### config.mk
export PLATFORM = ihp-sg13g2
export DESIGN_NAME = l2_lint_arbiter
export DESIGN_NICKNAME = d
export VERILOG_FILES = /design/src/rtl/l2_arb_pkg.sv /design/src/rtl/rr_arb2.sv /design/src/rtl/l2_lint_arbiter.sv
export SDC_FILE = /design/constraint.sdc
export NUM_CORES = 1
export LEC_CHECK = 0
export BUFFER_PORTS_ARGS = -buffer_cell sg13g2_buf_1
export CORE_ASPECT_RATIO = 0.5
export CORE_UTILIZATION = 36
export DETAILED_ROUTE_END_ITERATION = 10
export GPL_ROUTABILITY_DRIVEN = 0
export PLACE_DENSITY = 0.9
export SLEW_MARGIN = 25
export SYNTH_ARGS = -nofsm -noshare
export SYNTH_HDL_FRONTEND = slang
export SYNTH_HIERARCHICAL = 1
export SYNTH_SLANG_ARGS = --single-unit
### constraint.sdc
create_clock -name clk_i -period 2.1 [get_ports clk_i]
set_clock_uncertainty 0.15 [all_clocks]
set_input_delay 0.315 -clock clk_i [delete_from_list [all_inputs] [get_ports clk_i]]
set_output_delay 0.315 -clock clk_i [all_outputs]
set_load 0.01 [all_outputs]
### src/rtl/l2_arb_pkg.sv
// Shared types and helpers for the L2 lint arbiter: response record, error
// pattern and the bank address-range check.
package l2_arb_pkg;

  localparam logic [31:0] ERR_RDATA = 32'hBADACCE5;

  typedef logic [0:0] master_id_t;

  typedef struct packed {
    logic       valid;
    master_id_t id;
    logic       err;
    logic       is_read;
  } resp_t;

  // Widened to 64 bits so the subtraction and compare never wrap for any ADDR_WIDTH <= 64.
  function automatic logic in_range(input logic [63:0] addr, input logic [63:0] base,
                                    input int unsigned mem_aw);
    logic [63:0] off;
    off = addr - base;
    return (addr >= base) && ((off >> (mem_aw + 2)) == 64'd0);
  endfunction

endpackage

### src/rtl/rr_arb2.sv
// Two-way round-robin arbiter: the priority pointer moves to the other master
// after every grant and is untouched by cycles with no grant.
module rr_arb2 (
  input  logic       clk_i,
  input  logic       rst_n,
  input  logic [1:0] req,
  input  logic [1:0] eligible,
  output logic [1:0] gnt
);

  logic       prio;
  logic [1:0] cand;

  always_comb begin
    cand = req & eligible;
    gnt  = cand;
    if (cand == 2'b11) gnt = prio ? 2'b10 : 2'b01;
  end

  always_ff @(posedge clk_i) begin
    if (!rst_n)      prio <= 1'b0;
    else if (gnt[0]) prio <= 1'b1;
    else if (gnt[1]) prio <= 1'b0;
  end

endmodule

### src/rtl/l2_lint_arbiter.sv
// Shares one single-port L2 SRAM bank between the debug bridge (master 0) and
// the system interconnect (master 1), with range checking and a 1-cycle response.
module l2_lint_arbiter
  import l2_arb_pkg::*;
#(
  parameter int unsigned                ADDR_WIDTH     = 32,
  parameter int unsigned                DATA_WIDTH     = 32,
  parameter int unsigned                MEM_ADDR_WIDTH = 14,
  parameter logic [ADDR_WIDTH-1:0]      BASE_ADDR      = '0
) (
  input  logic                                 clk_i,
  input  logic                                 rst_n,
  input  logic [1:0]                           m_req_i,
  input  logic [1:0][ADDR_WIDTH-1:0]           m_addr_i,
  input  logic [1:0]                           m_wen_i,
  input  logic [1:0][3:0]                      m_be_i,
  input  logic [1:0][DATA_WIDTH-1:0]           m_wdata_i,
  output logic [1:0]                           m_gnt_o,
  output logic [1:0]                           m_r_valid_o,
  output logic [1:0][DATA_WIDTH-1:0]           m_r_rdata_o,
  output logic [1:0]                           m_r_opc_o,
  input  logic                                 dbg_excl_i,
  output logic                                 mem_csn_o,
  output logic                                 mem_wen_o,
  output logic [MEM_ADDR_WIDTH-1:0]            mem_addr_o,
  output logic [3:0]                           mem_be_o,
  output logic [DATA_WIDTH-1:0]                mem_wdata_o,
  input  logic [DATA_WIDTH-1:0]                mem_rdata_i,
  output logic [15:0]                          conflict_cnt_o
);

  logic [1:0]            eligible;
  logic [1:0]            gnt;
  logic                  any_gnt;
  logic                  hit;
  master_id_t            gnt_id;
  logic [ADDR_WIDTH-1:0] sel_addr;
  logic [ADDR_WIDTH-1:0] off;
  resp_t                 resp_d, resp_q;

  // Holding eligibility low during reset keeps grants and chip select quiet.
  assign eligible = {rst_n & ~dbg_excl_i, rst_n};

  rr_arb2 u_arb (
    .clk_i    (clk_i),
    .rst_n    (rst_n),
    .req      (m_req_i),
    .eligible (eligible),
    .gnt      (gnt)
  );

  assign any_gnt  = |gnt;
  assign gnt_id   = gnt[1];
  assign sel_addr = m_addr_i[gnt_id];
  assign off      = sel_addr - BASE_ADDR;
  assign hit      = in_range(64'(sel_addr), 64'(BASE_ADDR), MEM_ADDR_WIDTH);

  assign m_gnt_o     = gnt;
  assign mem_csn_o   = ~(any_gnt & hit);
  assign mem_wen_o   = m_wen_i[gnt_id];
  assign mem_addr_o  = MEM_ADDR_WIDTH'(off >> 2);
  assign mem_be_o    = m_be_i[gnt_id];
  assign mem_wdata_o = m_wdata_i[gnt_id];

  always_comb begin
    resp_d         = '0;
    resp_d.valid   = any_gnt;
    resp_d.id      = gnt_id;
    resp_d.err     = ~hit;
    resp_d.is_read = m_wen_i[gnt_id];
  end

  always_ff @(posedge clk_i) begin
    if (!rst_n) resp_q <= '0;
    else        resp_q <= resp_d;
  end

  always_ff @(posedge clk_i) begin
    if (!rst_n)                                             conflict_cnt_o <= '0;
    else if (m_req_i == 2'b11 && conflict_cnt_o != 16'hFFFF) conflict_cnt_o <= conflict_cnt_o + 16'd1;
  end

  always_comb begin
    m_r_valid_o = '0;
    m_r_opc_o   = '0;
    m_r_rdata_o = '0;
    for (int i = 0; i < 2; i++) begin
      if (resp_q.valid && resp_q.id == master_id_t'(i)) begin
        m_r_valid_o[i] = 1'b1;
        m_r_opc_o[i]   = resp_q.err;
        if (resp_q.err)          m_r_rdata_o[i] = DATA_WIDTH'(ERR_RDATA);
        else if (resp_q.is_read) m_r_rdata_o[i] = mem_rdata_i;
      end
    end
  end

endmodule

==> results of run 1 <==
==> sequential cells by signal, indices dropped and copies added, names as in the netlist <==
register	flops
conflict_cnt_o	16
resp_q	4
u_arb/prio	1
==> area by class of cell <==
type	instances	area [sq um]
Timing Repair Buffer	335	2440
Tie cell	21	152
Inverter	8	43.5
Clock buffer	5	118
Clock inverter	3	16.3
Sequential cell	21	1030
Fill cell	590	4080
Multi-Input combinational cell	243	2710
==> synthesized netlist by cell type (all sizes together), types with 3 or more instances <==
cell type / n / area (sq um)
nand4: 3 / 32.7
o21ai: 10 / 90.7
and2: 38 / 347
a21oi: 34 / 308
nor2b: 5 / 49.0
nor4: 10 / 120
nand2: 6 / 47.2
nand2b: 4 / 41.7
nor2: 54 / 392
dfrbpq: 21 / 1030
buf: 19 / 140
and4: 4 / 58.1
inv: 8 / 43.5
nor3: 8 / 79.8
mux2: 56 / 1020
==> path summary, 6_finish.rpt <==
path                                         from                              end  slack (ps)  depth (start not counted)
hold / removal    conflict_cnt_o[14]$_SDFFE_PN0P_  conflict_cnt_o[14]$_SDFFE_PN0P_         170                          2
setup reg to reg   conflict_cnt_o[9]$_SDFFE_PN0P_   conflict_cnt_o[1]$_SDFFE_PN0P_         670                          4
hold reg to reg   conflict_cnt_o[14]$_SDFFE_PN0P_  conflict_cnt_o[14]$_SDFFE_PN0P_         170                          2
setup / recovery                            rst_n                  mem_wdata_o[27]         140                          9
==> metrics by stage <==
| step | worst slack (ps) | hold WS [ps] |
|---|---|---|
| after floorplan | 178 | 156 |
| after global placement | 123 | 148 |
| after detailed placement | 78.4 | 160 |
| after CTS | 71.7 | 166 |
| after global routing | 16.3 | 183 |
| final | 139 | 167 |
==> layer usage <==
metal   share of wire [%]  track usage (%)  vias up
Metal2                 55             32.3     1529
Metal5               0.19           0.0878        -
Metal3                 40             17.3      118
Metal1                  -                -     1698
Metal4                4.7            0.294        2
==> cells by family after synthesis <==
family / after synthesis / share of synthesized area (%)
AND/OR/NAND/NOR: 141 / 32.2
multiplexers: 56 / 25.8
AO/OA/AOI/OAI: 46 / 10.8
buffers and inverters: 27 / 4.66
flip-flops: 21 / 26.1
other: 2 / 0.369
==> where the power goes <==
group,switching [mW],total (mW),internal [mW]
logic,0.140,0.274,0.134
registers,0.00365,0.552,0.548
clock network,0.104,0.284,0.180
==> layout by cell type (no fill, tap or decap), types with 2 or more instances in the layout <==
cell type / instances
tiehi: 21
nand3_1: 2
a21oi_1: 34
and4_1: 4
dfrbpq_1: 21
o21ai_1: 10
nor2b_1: 4
nand2b_1: 3
mux2_1: 56
nand2_1: 5
buf_2: 3
or3_1: 2
or2_1: 2
nor4_1: 9
buf_1: 332
nor3_1: 7
nor2_1: 54
nand4_1: 3
buf_8: 5
inv_1: 11
and2_1: 37
==> worst max-delay path, delay by kind of cell <==
kind,cells,cell delay [ps]
muxes,1,170
buffers and inverters,5,630
and+or+nand+nor,3,370
==> results.ini, run 1 <==
[logic_synthesis]
ys_seq_area_share_pct = 26.1
syn_area_per_cell_sq_um = 13.4
yosys.cell_types.count = 31
ys_seq_elements = 21
syn_inst = 293
synth-warning-count = 4
synth.cell_area_sq_mm = 0.00394
synth_ff_type = dfrbpq_1

[placed_design]
placed_area_sq_mm = 0.00636
dpl.hpwl_mm = 17.2
io_buffers = 308
place_inst = 628

[job]
maxCapViolCount = 0

[timing]
fmax_mhz = 510
tns_ps = 0
drv_fanout = 0
tightest_slew_ps = 418
relSlewSlack_pct = 83.3
setup_viol = 0
rsz0062_at_grt = false
maxSlewViolCount = 0
min_period_over_period_pct = 93.4
period_needed_ps = 1960
finalHoldViolCount = 0

[grt]
grt_use_total_pct = 12.0
grt_pass1_wl_mm = 26.8
antenna_found_initial = 0
grt_pass1_vias = 3348
grt-ovfl-total = 0
grt_max_degree = 9

[pwr]
p_per_area_mw_per_mm2 = 171
irDropWorstVdd_uv = 1740
p_leak_nw = 287
total_power_mw = 1.11

[routing]
route.detailed.drc = 0
metal3_length_mm = 7.50
vias = 3347
drtIter0Drc = 270
drt-total-wl_mm = 18.6
ant_nets = 0
metal2_length_mm = 10.2
dr.pass1.iters = 4
viasPerCell = 5.26
wl_metal4_um = 882
post_drt_wl_per_cell_um = 29.3

[clock_tree]
clockRootBuffer = buf_8
ctsResizeCount = 0
clockBufferDepth = 2
clk_pin_slew_ps = 30
clock_latency_ps = 140
cts_sinks = 21
postCtsSetupBuffers = 0
cts_tree = built
cts_buffers = 5
postCtsHoldBufs = 0
cts_max_level = 2

[cells_and_area]
drive_gt1_share_pct = 2.20
antennaDiodeCount = 0
utilization_pct = 61.5
fin_nets = 810
syn_to_final_growth_pct = 65.3
final_area_sq_mm = 0.00650
layoutNonFillerInstCount = 636

[setup_path]
cpMaxStageDelayCell = buf_1
crit_fanout = 8
worstPathRequired_ps = 1630
cpPeakStageDelay_ps = 260
cp_cell_sequence = buf_1 -> inv_1 -> nor2_1 -> and2_2 -> nor2b_1 -> buf_1 -> buf_1 -> mux2_1 -> buf_1
endpoint_kind = output pin
critPathArrivalTime_ps = 1500
path_common_cell = buf_1
start_kind = primary input
criticalPathCategory = in -> out

[floorplanning]
chipHeight_um = 109
die_x_um = 183
floorplan.initialDensity_pct = 37.2
rows = 19
taps = 0
io_pins = 313
coreArea_sq_mm = 0.0106
die_area_sq_mm = 0.0199

[min_path]
hold_class = reg -> reg

[status]
status = complete, no violations

Power figures use the tool's default switching activity.
==> inputs of run 2 (changes only) <==
- SETUP_SLACK_MARGIN: not set -> 0.2
==> results.ini, run 2 (synthesized netlist as in run 1, its figures left out) <==
[grt]
grt_max_degree = 9
grt_use_total_pct = 12.1
grt_pass1_vias = 3354
antenna_found_initial = 0
grt-ovfl-total = 0
grt_pass1_wl_mm = 26.8

[timing]
tightest_slew_ps = 365
finalHoldViolCount = 0
rsz0062_at_grt = true
tns_ps = 0
relSlewSlack_pct = 85.4
worst_hold_slack_ps = 163
min_period_over_period_pct = 87.3
fmax_mhz = 546
period_needed_ps = 1830
drv_fanout = 0
maxSlewViolCount = 0
setup_viol = 0
setup_ws_ps = 267

[status]
status = complete, no violations

[routing]
wl_metal4_um = 657
metal3_length_mm = 7.67
post_drt_wl_per_cell_um = 29.5
route.detailed.drc = 0
metal2_length_mm = 10.5
viasPerCell = 5.34
dr.pass1.iters = 4
vias = 3408
drtIter0Drc = 219
ant_nets = 0
drt-total-wl_mm = 18.8

[cells_and_area]
n_fill_cell = 571
utilization_pct = 62.2
largest_reg_flops = 16
final_area_sq_mm = 0.00659
final_cell_mix = buf_1, mux2_1, nor2_1
largest_register = conflict_cnt_o
top_regs = conflict_cnt_o x16, resp_q x4, u_arb/prio x1
layout_commonest_cell = buf_1
syn_to_final_growth_pct = 67.4
drive_gt1_share_pct = 3.45
layoutNonFillerInstCount = 638
antennaDiodeCount = 0
fin_nets = 812

[clock_tree]
cts_tree = built
clock_latency_ps = 140
cts_buffers = 5
postCtsHoldBufs = 0
cts_sinks = 21
clockBufferDepth = 2
clockRootBuffer = buf_8
clk_pin_slew_ps = 30
cts_max_level = 2

[setup_path]
r2r_cells = 4
rrSetupSlack_ps = 740
criticalPathCategory = in -> out
start_kind = primary input
critPathArrivalTime_ps = 1370
crit_fanout = 3
endpoint_kind = output pin
worstPathRequired_ps = 1630
r2r_start = conflict_cnt_o[5]$_SDFFE_PN0P_
reg2reg_to = conflict_cnt_o[1]$_SDFFE_PN0P_

[min_path]
hold_class = reg -> reg
hold_path_end = conflict_cnt_o[15]$_SDFFE_PN0P_
hold_path_startpoint = conflict_cnt_o[15]$_SDFFE_PN0P_
hold_depth = 2

[pwr]
p_per_area_mw_per_mm2 = 169
total_power_mw = 1.12
irDropWorstVdd_uv = 2400
p_leak_nw = 287

[placed_design]
dpl.hpwl_mm = 17.2
place_inst = 627
io_buffers = 308
placed_area_sq_mm = 0.00640
pre_cts_slack_ps = 173

[floorplanning]
floorplan.initialDensity_pct = 37.2
die_area_sq_mm = 0.0199
taps = 0
rows = 19
coreArea_sq_mm = 0.0106
chipHeight_um = 109
io_pins = 313
die_x_um = 183

[job]
maxCapViolCount = 0

-- run 2: changes by cell type in the layout (fill, tap and decap cells not counted), sizes merged --
cell	delta
buf	+2
-- run 2: where the power goes --
group / total, mW / switching, mW / internal [mW]
Combinational: 0.279 / 0.140 / 0.139
Sequential: 0.554 / 0.00528 / 0.548
Clock: 0.283 / 0.103 / 0.180
Total: 1.12 / 0.249 / 0.867
-- run 2: worst max path at each step --
| stage | cells after the start | from | slack (ps) | end |
|---|---|---|---|---|
| final | 10 | rst_n | 270 | mem_csn_o |
| after global routing | 10 | rst_n | 180 | mem_csn_o |
| after CTS | 11 | rst_n | 230 | mem_csn_o |
| after detailed placement | 11 | rst_n | 170 | mem_csn_o |
| after global placement | 9 | rst_n | 180 | mem_wdata_o[27] |
| after floorplan | 8 | rst_n | 220 | mem_addr_o[0] |
-- run 2: area by class of cell --
class / instances / area, sq um / share of cell area (%)
clock buffers: 5 / 118 / 1.79
tie cells: 21 / 152 / 2.31
multi-input cells: 243 / 2710 / 41.2
flip-flops and latches: 21 / 1030 / 15.6
clock inverters: 3 / 16.3 / 0.248
repair buffers: 337 / 2510 / 38.2
inverters: 8 / 43.5 / 0.661
-- run 2: critical path: stages --
cell and delay (ps):
buf_1 80, inv_1 50, nor2_1 40, and2_2 90
nor2b_2 100, nor4_1 150, and4_1 200, a22oi_1 100
or2_1 130, buf_1 110
-- run 2: timing repair --
item,4_1_cts,5_1_grt
resized for setup,1,6
endpoints found under the setup margin,13,16
setup buffers,0,3
-- run 2: routing by layer --
metal	vias to the layer above	share of wire [%]	GRT usage (%)
Metal1	1701	-	-
Metal2	1583	56	32.3
Metal3	124	41	17.7
Metal4	0	3.5	0.181
Metal5	-	0	0
==> inputs of run 3 (changes only) <==
- ABC_AREA: not set -> 1
- CORE_UTILIZATION: 36 -> 37
==> results.ini, run 3 <==
[cells_and_area]
syn_to_final_growth_pct = 69.9
fin_nets = 881
drive_gt1_share_pct = 5.94
largest_reg_flops = 16
layout_commonest_cell = buf_1
top_regs = conflict_cnt_o x16, resp_q x4, u_arb/prio x1
final_cell_mix = buf_1, nor2_1, mux2_1
antennaDiodeCount = 0
largest_register = conflict_cnt_o

[pwr]
power_frac_clock_pct = 24.2
p_sw_share_pct = 24.5
p_per_area_mw_per_mm2 = 169
pwr-share-seq_pct = 48.1
p_leak_nw = 263
irDropWorstVdd_uv = 4780
p_switching_mw = 0.293
p_comb_share_pct = 27.7
p_int_mw = 0.899

[min_path]
hold_class = reg -> reg
hold_depth = 2
hold_path_end = conflict_cnt_o[3]$_SDFFE_PN0P_
hold_path_startpoint = conflict_cnt_o[3]$_SDFFE_PN0P_

[routing]
post_drt_wl_per_cell_um = 27.6
route.detailed.drc = 0
viasPerCell = 5.14
drtIter0Drc = 221
vias = 3636
drt-total-wl_mm = 19.5
dr.pass1.iters = 4
ant_nets = 0

[floorplanning]
taps = 0
die_x_um = 185
chipHeight_um = 110
rows = 19
die_area_sq_mm = 0.0203
floorplan.initialDensity_pct = 38.7
coreArea_sq_mm = 0.0107
io_pins = 313

[clock_tree]
cts_sinks = 21
clk_pin_slew_ps = 30
clock_latency_ps = 140
cts_tree = built
clockBufferDepth = 2
clockRootBuffer = buf_8
cts_max_level = 2
postCtsHoldBufs = 0
cts_buffers = 5

[logic_synthesis]
syn_inst = 333
synth.area.top_cells = dfrbpq_1, mux2_1, nor2_1
synth_ff_type = dfrbpq_1
ys_seq_elements = 21
syn_area_per_cell_sq_um = 12.5
synth-warning-count = 4
yosys.area.top_type = dfrbpq_1
yosysMostFrequentCell = nor2_1
yosys.cell_types.count = 27
synth_top_area_share_pct = 24.8
ys_seq_area_share_pct = 24.8
synth.cell_area_sq_mm = 0.00415
synthTopCellsByCount = nor2_1, mux2_1, nor3_1, inv_1, a21oi_1

[setup_path]
critPathArrivalTime_ps = 1360
start_kind = primary input
criticalPathCategory = in -> out
reg2reg_to = conflict_cnt_o[3]$_SDFFE_PN0P_
r2r_cells = 12
endpoint_kind = output pin
rrSetupSlack_ps = 290
crit_fanout = 8
worstPathRequired_ps = 1630
r2r_start = conflict_cnt_o[0]$_SDFFE_PN0P_

[job]
maxCapViolCount = 0

[timing]
tns_ps = 0
min_period_over_period_pct = 86.7
period_needed_ps = 1820
worst_hold_slack_ps = 167
setup_viol = 0
finalHoldViolCount = 0
drv_fanout = 0
relSlewSlack_pct = 87.7
maxSlewViolCount = 0
tightest_slew_ps = 308
rsz0062_at_grt = true
fmax_mhz = 549

[status]
status = complete, no violations

[grt]
grt_use_total_pct = 12.1
grt-ovfl-total = 0
grt_pass1_wl_mm = 27.4
grt_max_degree = 9
antenna_found_initial = 0
grt_pass1_vias = 3458

[placed_design]
dpl.hpwl_mm = 17.5
io_buffers = 308

## run 3: cell count changes after synthesis, sizes merged, moves of 8 or more
cell	before	now
nand3	2	18
and2	38	1
inv	8	32
nor2	54	68
nor3	8	34
xnor2	0	11
a21oi	34	26
nand2	6	28
## run 3: cells by family after synthesis
| group | share of synthesized area (%) |
|---|---|
| AND/OR/NAND/NOR | 33.2 |
| XOR/XNOR | 3.85 |
| multiplexers | 21.9 |
| flip-flops | 24.8 |
| buffers and inverters | 9.06 |
| AO/OA/AOI/OAI | 6.82 |
| other | 0.350 |
## run 3: area by class of cell
type	instances	area [sq um]
inverter	32	185
sequential	21	1040
tie	21	152
fill	606	3680
multi-input combinational	256	2750
clock buffer	5	118
clock inverter	3	16.3
timing repair buffer	369	2790
## run 3: power by group through the flow
stage	clock network (mW)	registers [mW]	logic (mW)
2_1_floorplan	0	0.575	0.151
3_3_place_gp	0	0.575	0.312
3_5_place_dp	0	0.576	0.323
4_1_cts	0.294	0.572	0.327
5_1_grt	0.314	0.574	0.362
6_report	0.289	0.573	0.330
## run 3: worst max-delay path: stages
cell     delay [ps]
buf_2            70
inv_1            50
nor2_2           60
nand2_1          70
a21oi_2         100
buf_8           100
buf_4           100
buf_8            70
buf_4           110
mux2_1          190
buf_1           100
## run 3: worst max path at each step
stage                                   startpoint                              to  slack (ps)
floorplan                                    rst_n                       mem_csn_o         270
global placement                             rst_n                  mem_addr_o[12]         120
detailed placement                           rst_n                  mem_wdata_o[4]          40
CTS                 conflict_cnt_o[0]$_SDFFE_PN0P_  conflict_cnt_o[2]$_SDFFE_PN0P_         210
global route        conflict_cnt_o[0]$_SDFFE_PN0P_  conflict_cnt_o[3]$_SDFFE_PN0P_         160
finish                                       rst_n                  mem_wdata_o[4]         280
## run 3: per-stage QoR
stage	instance area (sq um)	power (mW)	util, %	worst slack, ps	cells
after detailed placement	6720	0.899	62.6	42.6	684
after floorplan	4290	0.726	-	267	352
after global routing	7050	1.25	65.7	158	707
after global placement	6700	0.888	62.5	120	682
final	7050	1.19	65.7	279	707
after CTS	6900	1.19	64.3	213	693
## run 3: repair_timing
item | in CTS | in global routing
setup buffers | 1 | 14
pin swaps | 2 | 8
endpoints found under the setup margin | 29 | 35
gates resized for setup | 11 | 15
## run 3: per-layer routing
layer	part of all wire (%)	GRT usage (%)	vias up	wire length, um
Metal5	0	0	-	0
Metal4	3.4	0	0	670
Metal3	36	15.4	134	6980
Metal2	61	35.3	1650	11800
Metal1	-	-	1852	-
